--- src/rtl/regfile_pkg.sv ---
// regfile_pkg: shared register-file widths and sequencer state encoding
package regfile_pkg;
  localparam int DATA_W = 16;
  localparam int ADDR_W = 2;
  typedef enum logic [1:0] {IDLE, FETCH, DRAIN, DONE} seq_state_e;
endpackage

--- src/rtl/dump_pair_buf.sv ---
// dump_pair_buf: two-entry capture buffer presenting its filled slots in order
module dump_pair_buf #(
  parameter int DATA_W = 16,
  parameter int ADDR_W = 2
) (
  input  logic              clock,
  input  logic              reset_n,
  input  logic              load,
  input  logic [1:0]        fill,
  input  logic [1:0]        last,
  input  logic [DATA_W-1:0] d0,
  input  logic [DATA_W-1:0] d1,
  input  logic [ADDR_W-1:0] a0,
  input  logic [ADDR_W-1:0] a1,
  input  logic              pop,
  output logic [DATA_W-1:0] head_data,
  output logic [ADDR_W-1:0] head_addr,
  output logic              head_valid,
  output logic              head_last,
  output logic              head_end
);
  logic [1:0][DATA_W-1:0] data_q, data_d;
  logic [1:0][ADDR_W-1:0] addr_q, addr_d;
  logic [1:0]             last_q, last_d, vld_q, vld_d;
  logic                   head_q, head_d;
  always_comb begin
    data_d = data_q;
    addr_d = addr_q;
    last_d = last_q;
    vld_d  = vld_q;
    head_d = head_q;
    if (load) begin
      data_d = {d1, d0};
      addr_d = {a1, a0};
      last_d = last;
      vld_d  = fill;
      head_d = 1'b0;
    end else if (pop) begin
      vld_d[head_q] = 1'b0;
      head_d = 1'b1;
    end
  end
  always_ff @(posedge clock or negedge reset_n) begin
    if (!reset_n) begin
      data_q <= '0;
      addr_q <= '0;
      last_q <= '0;
      vld_q  <= '0;
      head_q <= 1'b0;
    end else begin
      data_q <= data_d;
      addr_q <= addr_d;
      last_q <= last_d;
      vld_q  <= vld_d;
      head_q <= head_d;
    end
  end
  assign head_data  = data_q[head_q];
  assign head_addr  = addr_q[head_q];
  assign head_valid = vld_q[head_q];
  assign head_last  = last_q[head_q];
  // the head is the final word of the pair when it sits in slot 1 or slot 1 was never filled
  assign head_end   = head_q | ~vld_q[1];
endmodule

--- src/rtl/regfile_dump.sv ---
// regfile_dump: walks a register range two reads at a time and streams words out
module regfile_dump #(
  parameter int DATA_W = regfile_pkg::DATA_W,
  parameter int ADDR_W = regfile_pkg::ADDR_W
) (
  input  logic              clock,
  input  logic              reset_n,
  input  logic              start,
  input  logic [ADDR_W-1:0] first_addr,
  input  logic [ADDR_W-1:0] last_addr,
  output logic [ADDR_W-1:0] rr1,
  output logic [ADDR_W-1:0] rr2,
  input  logic [DATA_W-1:0] rd1,
  input  logic [DATA_W-1:0] rd2,
  output logic              out_valid,
  input  logic              out_ready,
  output logic [DATA_W-1:0] out_data,
  output logic [ADDR_W-1:0] out_addr,
  output logic              out_last,
  output logic              busy,
  output logic              done
);
  import regfile_pkg::*;
  localparam logic [ADDR_W:0]   ONE = (ADDR_W+1)'(1);
  localparam logic [ADDR_W:0]   TWO = (ADDR_W+1)'(2);
  localparam logic [ADDR_W-1:0] A1  = ADDR_W'(1);
  localparam logic [ADDR_W-1:0] A2  = ADDR_W'(2);
  localparam logic [ADDR_W-1:0] A3  = ADDR_W'(3);
  seq_state_e        state_q, state_d;
  logic [ADDR_W-1:0] cur_q, cur_d, rr1_q, rr1_d, rr2_q, rr2_d;
  logic [ADDR_W:0]   rem_q, rem_d, count, taken;
  logic              hs, pair_end;
  assign count = {1'b0, last_addr - first_addr} + ONE;
  assign taken = rem_q >= TWO ? TWO : ONE;
  assign hs    = out_valid & out_ready;
  always_comb begin
    state_d = state_q;
    cur_d   = cur_q;
    rem_d   = rem_q;
    rr1_d   = rr1_q;
    rr2_d   = rr2_q;
    case (state_q)
      IDLE: if (start) begin
        cur_d   = first_addr;
        rem_d   = count;
        rr1_d   = first_addr;
        rr2_d   = first_addr + A1;
        state_d = FETCH;
      end
      FETCH: state_d = DRAIN;
      DRAIN: if (hs && pair_end) begin
        rem_d   = rem_q - taken;
        state_d = rem_q == taken ? DONE : FETCH;
        if (rem_q != taken) begin
          cur_d = cur_q + A2;
          rr1_d = cur_q + A2;
          rr2_d = cur_q + A3;
        end
      end
      default: state_d = IDLE;
    endcase
  end
  always_ff @(posedge clock or negedge reset_n) begin
    if (!reset_n) begin
      state_q <= IDLE;
      cur_q   <= '0;
      rem_q   <= '0;
      rr1_q   <= '0;
      rr2_q   <= '0;
    end else begin
      state_q <= state_d;
      cur_q   <= cur_d;
      rem_q   <= rem_d;
      rr1_q   <= rr1_d;
      rr2_q   <= rr2_d;
    end
  end
  dump_pair_buf #(.DATA_W(DATA_W), .ADDR_W(ADDR_W)) u_buf (
    .clock      (clock),
    .reset_n    (reset_n),
    .load       (state_q == FETCH),
    .fill       (rem_q >= TWO ? 2'b11 : 2'b01),
    .last       ({rem_q == TWO, rem_q == ONE}),
    .d0         (rd1),
    .d1         (rd2),
    .a0         (rr1_q),
    .a1         (rr2_q),
    .pop        (hs),
    .head_data  (out_data),
    .head_addr  (out_addr),
    .head_valid (out_valid),
    .head_last  (out_last),
    .head_end   (pair_end)
  );
  assign rr1  = rr1_q;
  assign rr2  = rr2_q;
  assign busy = state_q != IDLE;
  assign done = state_q == DONE;
endmodule
--- config.mk ---
export PLATFORM = asap7
export DESIGN_NAME = regfile_dump
export DESIGN_NICKNAME = d
export VERILOG_FILES = /design/src/rtl/regfile_pkg.sv /design/src/rtl/dump_pair_buf.sv /design/src/rtl/regfile_dump.sv
export SDC_FILE = /design/constraint.sdc
export NUM_CORES = 1
export LEC_CHECK = 0
export BUFFER_PORTS_ARGS = -buffer_cell BUFx2_ASAP7_75t_R
export CORE_MARGIN = 2
export CORE_UTILIZATION = 60
export CORNER = BC
export DETAILED_ROUTE_END_ITERATION = 16
export GPL_TIMING_DRIVEN = 0
export PLACE_DENSITY = 0.93
export SYNTH_ARGS = -nofsm -noshare
export SYNTH_HDL_FRONTEND = slang
export SYNTH_HIERARCHICAL = 1
export SYNTH_MINIMUM_KEEP_SIZE = 0
export SYNTH_SLANG_ARGS = --single-unit
--- constraint.sdc ---
# times in ps, capacitances in fF
create_clock -name clock -period 430 [get_ports clock]
set_clock_uncertainty 20 [all_clocks]
set_input_delay 21.5 -clock clock [delete_from_list [all_inputs] [get_ports clock]]
set_output_delay 21.5 -clock clock [all_outputs]
set_load 3 [all_outputs]
* Word level (Yosys, flattened, before mapping)
Cells that the tools add are included.
Word-level totals: flip-flop bits (word level) 50, input bits 40, output and inout bits 26, logic and storage cells 75
Operators by class: add/subtract/negate cells 6, order comparisons 3, eq/ne operators 10, muxes and demuxes 31, bitwise operators 5, reduce and logical (&&, ||, !) cells 9
Operator list (number):
- two-way mux 16 bit | 2
- two-way mux 2 bit | 15
- case mux 2 bit (2 select lines) | 2
- two-way mux 1 bit | 7
- two-way mux 3 bit | 2
- != test 2 bit (second input constant) | 3
- case mux 2 bit (3 select lines) | 1
- case mux 3 bit (2 select lines) | 1
- nonzero test 2 bit | 3
- adder 2 bit (second input constant) | 2
- equality test 2 bit (second input constant) | 2
- AND reduction 4 bit | 1
- adder 2 x 1 -> 3 bit (second input constant) | 1
- equality test 3 x 1 -> 1 bit (second input constant) | 1
- equality test 3 x 2 -> 1 bit | 1
- equality test 3 x 2 -> 1 bit (second input constant) | 1
- >= comparator 3 x 2 -> 1 bit (second input constant) | 1
- != test 3 x 2 -> 1 bit | 1
- AND reduction 3 bit | 1
- subtractor 3 x 2 -> 3 bit | 1
- adder 2 x 1 -> 2 bit (second input constant) | 1
- bitwise AND 2 bit | 1
- equality test 2 x 1 -> 1 bit (second input constant) | 1
- logical AND 1 bit | 2
- other kinds (10) | 10

* Logic depth before layout (Yosys ltp)
Gate-level depths: netlist of run 1.
depth in word-level cells 8, depth in mapped cells 9, gate-level depth less buffers 6

* Hierarchy
The synthesis of run 1 kept the hierarchy.
By module, submodules not included:
- dump_pair_buf | times used 1, cells an instance 194, area each 29.218 um^2, sequential area each 15.542 um^2
- regfile_dump | times used 1, cells an instance 78, area each 10.629 um^2, sequential area each 3.412 um^2

* Worst setup path after synthesis of run 1
OpenSTA, ideal clock, no wires.
kind reg-to-reg, start point register u_buf.head_q, end point register rr2_q[0], in the netlist rr2[0], setup time 14.8 ps, data arrival time 205.6 ps, data required time 395.2 ps, setup slack 189.6 ps, cell stages (with the launch flop) 10, path buffers 3, period minus slack after synthesis 240.4 ps, cells stage by stage DFFASRHQNx1 BUFx6f BUFx6f NAND2x1 OA21x2 AND3x1 AO21x1 BUFx4f AND5x1 AO21x1
On the way: word-level cells in the longest chain between the ends 6, elaborated cells between the ends (all ways) 7, classes of those cells 1 x eq/ne; 2 x mux; 2 x bitwise; 2 x reduce/logical
Ends and longest elaborated chain:
- start, declared | line dump_pair_buf.sv:25 | logic head_q, head_d;
- start signal, assigned | line dump_pair_buf.sv:49 | head_q <= 1'b0;
- start signal, assigned | line dump_pair_buf.sv:55 | head_q <= head_d;
- two-way mux 1 bit (implied by the code) (2 in a row) | line dump_pair_buf.sv:60 | assign head_valid = vld_q[head_q];
- named net out_valid | line regfile_dump.sv:15 | output logic out_valid,
- bitwise AND 1 bit | line regfile_dump.sv:35 | assign hs = out_valid & out_ready;
- logical AND 1 bit | line regfile_dump.sv:51 | DRAIN: if (hs && pair_end) begin
- != test 2 bit (no line)
- AND reduction 4 bit (no line)
- end signal, assigned | line regfile_dump.sv:75 | rr2_q <= rr2_d;
- end, declared | line regfile_dump.sv:30 | logic [ADDR_W-1:0] cur_q, cur_d, rr1_q, rr1_d, rr2_q, rr2_d;
The timed path passes the listed nets, and every way through them passes these cells. The select of a mux whose other input is x is not followed. A chain may end at the register's enable or synchronous reset.

* Worst setup path after layout of run 1
start point register u_buf.head_q, end point register rr2_q[0], in the netlist rr2[0]
On the way: word-level cells in the longest chain between the ends 6, elaborated cells between the ends (all ways) 7, classes of those cells 1 x eq/ne; 2 x mux; 2 x bitwise; 2 x reduce/logical
Ends and longest elaborated chain (line):
- two-way mux 1 bit (implied by the code) (2 in a row) | dump_pair_buf.sv:60
- bitwise AND 1 bit | regfile_dump.sv:35
- logical AND 1 bit (*) | regfile_dump.sv:51
- != test 2 bit (no line) (*)
- AND reduction 4 bit (no line) (*)
Mark *: on every way between the ends. The rest lies on a longest branch, timed or not. The select of a mux whose other input is x is not followed.

==> results.tsv, run 1 <==
metric	value	unit
CP endpoint kind	flop	
TritonCTS clock tree	done	
hold path depth	5	
#FFs+latches synth	50	
Seq/Total Area, Yosys	47.6	%
VDD IR-drop max	0.00207	V
Pwr Density	3830	mW/mm^2
Starting Density	63.2	%
clock sinks	50	
DR iter-0 viols	73	
Placed Instances	444	
CP Cell Sequence	BUFx6f -> BUFx6f -> NAND2x1 -> OA21x2 -> AND3x1 -> AO21x1 -> BUFx4f -> AND5x1 -> AO21x1	
Lkg Pwr	33.3	nW
Std-Cell Rows	29	
Total GRT Usage	9.09	%
first-pass GRT wire length	1.76	mm
Antenna Nets Post-Route	0	
CTS clk-pin slew, worst paths	35	ps
CP required	438	ps
number of top-level pins	66	
mean routed wirelength per cell	2.01	um
Register Area	19.0	um^2
Post-DP HPWL	641	um
max incr delay on CP	48	ps
maxcap violations	0	
yosys warns	33	
post-layout util	88.9	%
drt pass-1 iters	4	
hold_sp	rd1[13]	
crit path max fanout	10	
Final Max Slew Viols	0	
Root Driver	BUFx2	
DIE WIDTH	12.1	um
placed cell area	48.4	um^2
Worst-Margin Slew	172	ps
DR vias	3537	
pin count of the biggest net entering global routing	51	
Multi-input gate area	17.4	um^2
Place WS	184	ps
drt total wl	1.10	mm
final worst slack	173	ps
Netlist Area Pre-Place	39.8	um^2
Setup Crit Path Kind	reg2reg	
Setup-failing EPs final	0	
final setup TNS	0	ps
design area	56.0	um^2
Residual DRC	0	
nets	529	
Main synth FF type	DFFASRHQNx1	
Max Clock Freq	3.89	GHz
Min Clock Period, post-route	257	ps
H-Tree Depth	2	
Top delay family on crit path	simple AND/OR/NAND/NOR gates	
DR vias/cell	6.45	
n_diodes	0	
count of cell types in the netlist	36	
Final period util	59.8	%
Mean Syn Cell Area	0.146	um^2
WP buf/inv	3	
WHS	2.62	ps
vias in the first global route	3328	
Core Area	63.0	um^2
status	finished, final reports clean	
CP arrival	266	ps
FILL cells	233	
FF-to-FF path depth	9	
Pwr Total	214	uW
reg2reg setup slack	173	ps
Port Buf Inserts	65	
Congestion Overflow GR	0	
share of layout cells above drive strength 1	49.2	%
total die area	148	um^2
share of flip-flops with an asynchronous set or reset	100	%
worst hold path type	in2reg	
r2r startpoint	u_buf/head_q	
TritonCTS buffer count	5	
cell count after synthesis	272	
Rel. slew slack	46.3	%
post-cts resize count	0	
Endpoint, Worst Hold	u_buf/data_q[13]	
Skew-Pair Late Insertion Delay	43	ps
Finished Layout Cells	548	
synth-to-layout area growth	40.5	%
reg-to-reg endpoint	rr2[0]	
Final Wtd Congestion	0.552	
clk buf depth	2	
chip height	12.1	um
final hold violation count	0	
Crit-path slowest cell	DFFASRHQNx1	
RSZ-0062 raised after global routing	false	
crit path launch type	flop	
-- worst min-delay path, stage by stage --
cell and delay, ps:
BUFx2 10, BUFx2 12, BUFx2 12, AO21x1 13, BUFx2 12
-- repair_timing --
| action | CTS | global route |
|---|---|---|
| hold endpoints to repair | 88 | 5 |
| setup buffers | 0 | 0 |
| hold buffers | 95 | 1 |
-- flip-flops by register name, summed over array words and instances (netlist names) --
name / flops
rem_q: 3
u_buf/vld_q: 2
u_buf/data_q: 32
state_q: 2
rr1: 2
u_buf/head_q: 1
u_buf/last_q: 2
u_buf/addr_q: 4
rr2: 2
-- kinds of logic (layout without fill, tap and decap cells) --
kind of cell	after synthesis	count (layout)	share of synthesized area [%]
DFF	50	50	47.6
AOI/OAI and AO/OA	82	82	21.1
and+or+nand+nor	87	87	20.4
buffers and inverters	46	215	8.60
other	2	51	0.220
xor gates and xnor gates	5	5	2.05
-- how the worst max path moves through the flow --
stage,slack [ps],cells after the start,start,endpoint
3_5_place_dp,184,9,u_buf/head_q,rr2[0]
3_3_place_gp,184,9,u_buf/head_q,rr2[0]
5_1_grt,168,9,u_buf/head_q,rr2[0]
2_1_floorplan,190,9,u_buf/head_q,rr2[0]
6_report,173,9,u_buf/head_q,rr2[0]
4_1_cts,177,9,u_buf/head_q,rr2[0]
-- power by group --
part           total, mW  switching (mW)  internal (mW)
registers         0.0988               0         0.0988
clock network     0.0803          0.0571         0.0232
logic             0.0352          0.0161         0.0191
total              0.214          0.0732          0.141
-- cell type report --
cell class	count	area share (%)
Tap cell	58	3.02
Clock buffer	7	0.911
Buffer	16	3.64
Timing Repair Buffer	161	21.0
Sequential cell	50	33.8
Clock inverter	1	0.130
Inverter	30	2.47
Tie cell	51	3.98
Multi-Input combinational cell	174	31.0
-- Yosys cell counts (all sizes together), types with 4 or more instances --
library cell  count  area share (%)
AOI21             7             2.0
AND3              5             1.1
BUF              16             5.1
INV              30             3.5
NAND2            19             4.2
AND2             22             4.8
NOR2             28             6.1
AO21             47              10
OA21             16             4.1
AND5              4             1.2
DFFASRHQN        50              48
-- cells in the final DEF, fill, tap and decap left out, types with 4 or more instances in the layout --
cell type	netlist	routed
OA21x2	16	16
AND2x2	22	22
AND5x1	4	4
BUFx2	4	172
AND3x1	5	5
DFFASRHQNx1	50	50
AOI21x1	7	7
AO21x1	46	46
NOR2x1	28	28
TIEHIx1	2	51
INVx1	28	28
BUFx6f	5	5
NAND2x1	19	19
-- routing by layer --
| metal | up-vias | track usage, % | wire length [um] |
|---|---|---|---|
| M7 | - | 0 | 0 |
| M6 | 0 | 0 | 0 |
| M5 | 0 | 2.63 | 48 |
| M4 | 48 | 2.48 | 135 |
| M3 | 333 | 20.5 | 590 |
| M2 | 1892 | 18.2 | 330 |
| M1 | 1264 | - | - |
No activity file was read; power rests on OpenSTA's default activity.
==> run 2, diff against run 1 <==
--- a/config.mk
+++ b/config.mk
@@ -7,11 +7,11 @@
 export LEC_CHECK = 0
 export BUFFER_PORTS_ARGS = -buffer_cell BUFx2_ASAP7_75t_R
 export CORE_MARGIN = 2
-export CORE_UTILIZATION = 60
+export CORE_UTILIZATION = 50
 export CORNER = BC
 export DETAILED_ROUTE_END_ITERATION = 16
 export GPL_TIMING_DRIVEN = 0
-export PLACE_DENSITY = 0.93
+export PLACE_DENSITY = 0.84
 export SYNTH_ARGS = -nofsm -noshare
 export SYNTH_HDL_FRONTEND = slang
 export SYNTH_HIERARCHICAL = 1
==> constraint.sdc (replaced) <==
# times in ps, capacitances in fF
create_clock -name clock -period 230 [get_ports clock]
set_clock_uncertainty 20 [all_clocks]
set_input_delay 11.5 -clock clock [delete_from_list [all_inputs] [get_ports clock]]
set_output_delay 11.5 -clock clock [all_outputs]
set_load 3 [all_outputs]
==> results.tsv, run 2 (synthesis gave the netlist of run 1 again) <==
metric	value	unit	change
CP required	239	ps	-199 ps
GRT Max-Usage Layer	M3		
drt pass-1 iters	4		unchanged
DIE WIDTH	12.9	um	+6.4%
clk buf depth	2		unchanged
Congestion Overflow GR	0		unchanged
Root Driver	BUFx2		
Core Area	76.5	um^2	+21%
Antenna Nets Post-Route	0		unchanged
Min Clock Period, post-route	230	ps	-27.1 ps
Std-Cell Rows	32		+10%
DR vias	3507		-0.85%
VDD IR-drop max	0.00353	V	+71%
Residual DRC	0		unchanged
Clk pwr share	40.5	%	+3.0 points
CTS clk-pin slew, worst paths	34	ps	about the same
synth-to-layout area growth	52.4	%	
Worst-Margin Slew	131	ps	-41.2 ps
Endpoint, Worst Hold	rr1[1]		
Rel. slew slack	59.2	%	+13 points
Skew-Pair Late Insertion Delay	43	ps	about the same
first-pass GRT wire length	1.59	mm	-9.6%
switching component of the power	144	uW	+96%
FF-to-FF path depth	9		unchanged
maxcap violations	0		unchanged
share of layout cells above drive strength 1	54.5	%	+5.3 points
Total GRT Usage	7.25	%	-1.8 points
combinational power share	17.4	%	+1.0 points
max incr delay on CP	48	ps	about the same
most frequent cells in the layout	BUFx2 (211), TIEHIx1 (51), DFFASRHQNx1 (50)		
Max Clock Freq	4.35	GHz	+12%
total internal power	295	uW	+110%
nets	577		+9.1%
reg2reg setup slack	-0.1	ps	-173 ps
Final period util	100	%	+40 points
most used cell, CP	BUFx6f		
total die area	167	um^2	+13%
DR vias/cell	5.83		-9.7%
violated checks	negative setup slack		
Starting Density	52.1	%	-11 points
Largest regs	u_buf/data_q (32), u_buf/addr_q (4), rem_q (3)		
Top reg by flops	u_buf/data_q		
final hold violation count	0		unchanged
M3 Use GR	15.6	%	-5.0 points
Final Wtd Congestion	0.534		-3.3%
crit path max fanout	5		-5
M2 Usage GRT	15.2	%	-2.9 points
status	complete, but fails checks		
M4 usage	2.22	%	-0.26 points
Sw Share	32.7	%	-1.4 points
Crit-path slowest cell	DFFASRHQNx1		
Setup-failing EPs final	1		+1
pin count of the biggest net entering global routing	51		unchanged
reg-to-reg endpoint	rr2[0]		
mean routed wirelength per cell	1.77	um	-12%
Placed Instances	450		+1.4%
Final Max Slew Viols	0		unchanged
Setup Crit Path Kind	reg2reg		
Finished Layout Cells	602		+9.9%
vias in the first global route	3238		-2.7%
H-Tree Depth	2		unchanged
CP Cell Sequence	BUFx6f -> BUFx12f -> NAND2x2 -> OA21x2 -> AND3x4 -> AO21x2 -> BUFx6f -> AND5x2 -> AO21x1		
drt total wl	1.07	mm	-3.5%
number of top-level pins	66		unchanged
hold_sp	first_addr[1]		
Lkg Pwr	37.7	nW	+13%
max reg flops	32		unchanged
clock sinks	50		unchanged
TritonCTS buffer count	5		unchanged
commonest non-fill, non-tap cell in the layout	BUFx2		
crit path launch type	flop		
DR iter-0 viols	55		-25%
Port Buf Inserts	65		unchanged
post-layout util	79.3	%	-9.5 points
Reg power frac	42.1	%	-4.0 points
RSZ-0062 raised after global routing	true		
worst hold path type	in2reg		
final worst slack	-0.144	ps	-173 ps
TritonCTS clock tree	done		
Pwr Density	7230	mW/mm^2	+89%
CP arrival	239	ps	-26 ps
chip height	12.9	um	+6.4%
r2r startpoint	u_buf/head_q		
hold path depth	5		unchanged
Post-DP HPWL	642	um	+0.17%
n_diodes	0		unchanged
CP endpoint kind	flop		
[run 2: per-layer routing]
metal / part of all wire [%] / routed length, um
M7: 0 / 0
M2: 32 / 343
M4: 11 / 116
M3: 52 / 556
M6: 0 / 0
M5: 4.6 / 49
[run 2: worst max-delay path: cells and delay by family (launching register included)]
family | cells | cell delay (ps)
AND/OR/NAND/NOR | 3 | 48
buffers and inverters | 3 | 47
AO/OA/AOI/OAI | 3 | 51
flip-flops | 1 | 48
[run 2: cell type report]
cell class,count,area [um^2]
sequential,50,19.0
buffer,16,2.38
clock buffer,6,0.598
inverter,30,1.39
timing repair buffer,209,15.4
clock inverter,2,0.175
tie,51,2.23
fill,354,15.8
tap,64,1.87
multi-input combinational,174,17.7
[run 2: worst max-delay path by stage]
stage,startpoint,to,slack (ps)
3_3_place_gp,u_buf/head_q,rem_q[2],-5
4_1_cts,u_buf/head_q,rem_q[0],-2
5_1_grt,u_buf/head_q,rr2[0],-4
3_5_place_dp,u_buf/head_q,rem_q[2],-8
6_report,u_buf/head_q,rr2[0],-0.1
2_1_floorplan,u_buf/head_q,rem_q[2],-0.1
[run 2: timing repair]
| item | in CTS | in global routing |
|---|---|---|
| pin swaps | 2 | 2 |
| hold buffers | 102 | 36 |
| gates cloned | 1 | 0 |
| setup buffers | 5 | 0 |
| endpoints found under the setup margin | 6 | 13 |
| gates resized for setup | 6 | 3 |
| hold endpoints to repair | 91 | 78 |
[run 2: power groups by stage]
stage                     clock network (mW)  logic [mW]  registers, mW
after floorplan                            0      0.0135          0.191
after global placement                     0      0.0359          0.191
after detailed placement                   0      0.0362          0.191
after CTS                              0.178      0.0615          0.185
after global routing                   0.188      0.0802          0.185
final                                  0.178      0.0764          0.185
[run 2: metrics by stage]
stage          hold WS [ps]  area (um^2)  power, mW  worst slack, ps  TNS, ps
6_report               2.49         60.7      0.439           -0.144   -0.144
4_1_cts               -23.2         58.0      0.424            -2.14    -2.24
3_5_place_dp           5.63         49.0      0.227            -7.56    -25.3
5_1_grt                1.27         60.7      0.453            -4.26    -21.0
3_3_place_gp           5.40         49.0      0.227            -5.04    -14.4
2_1_floorplan         -25.4         42.4      0.205          -0.0960  -0.0960
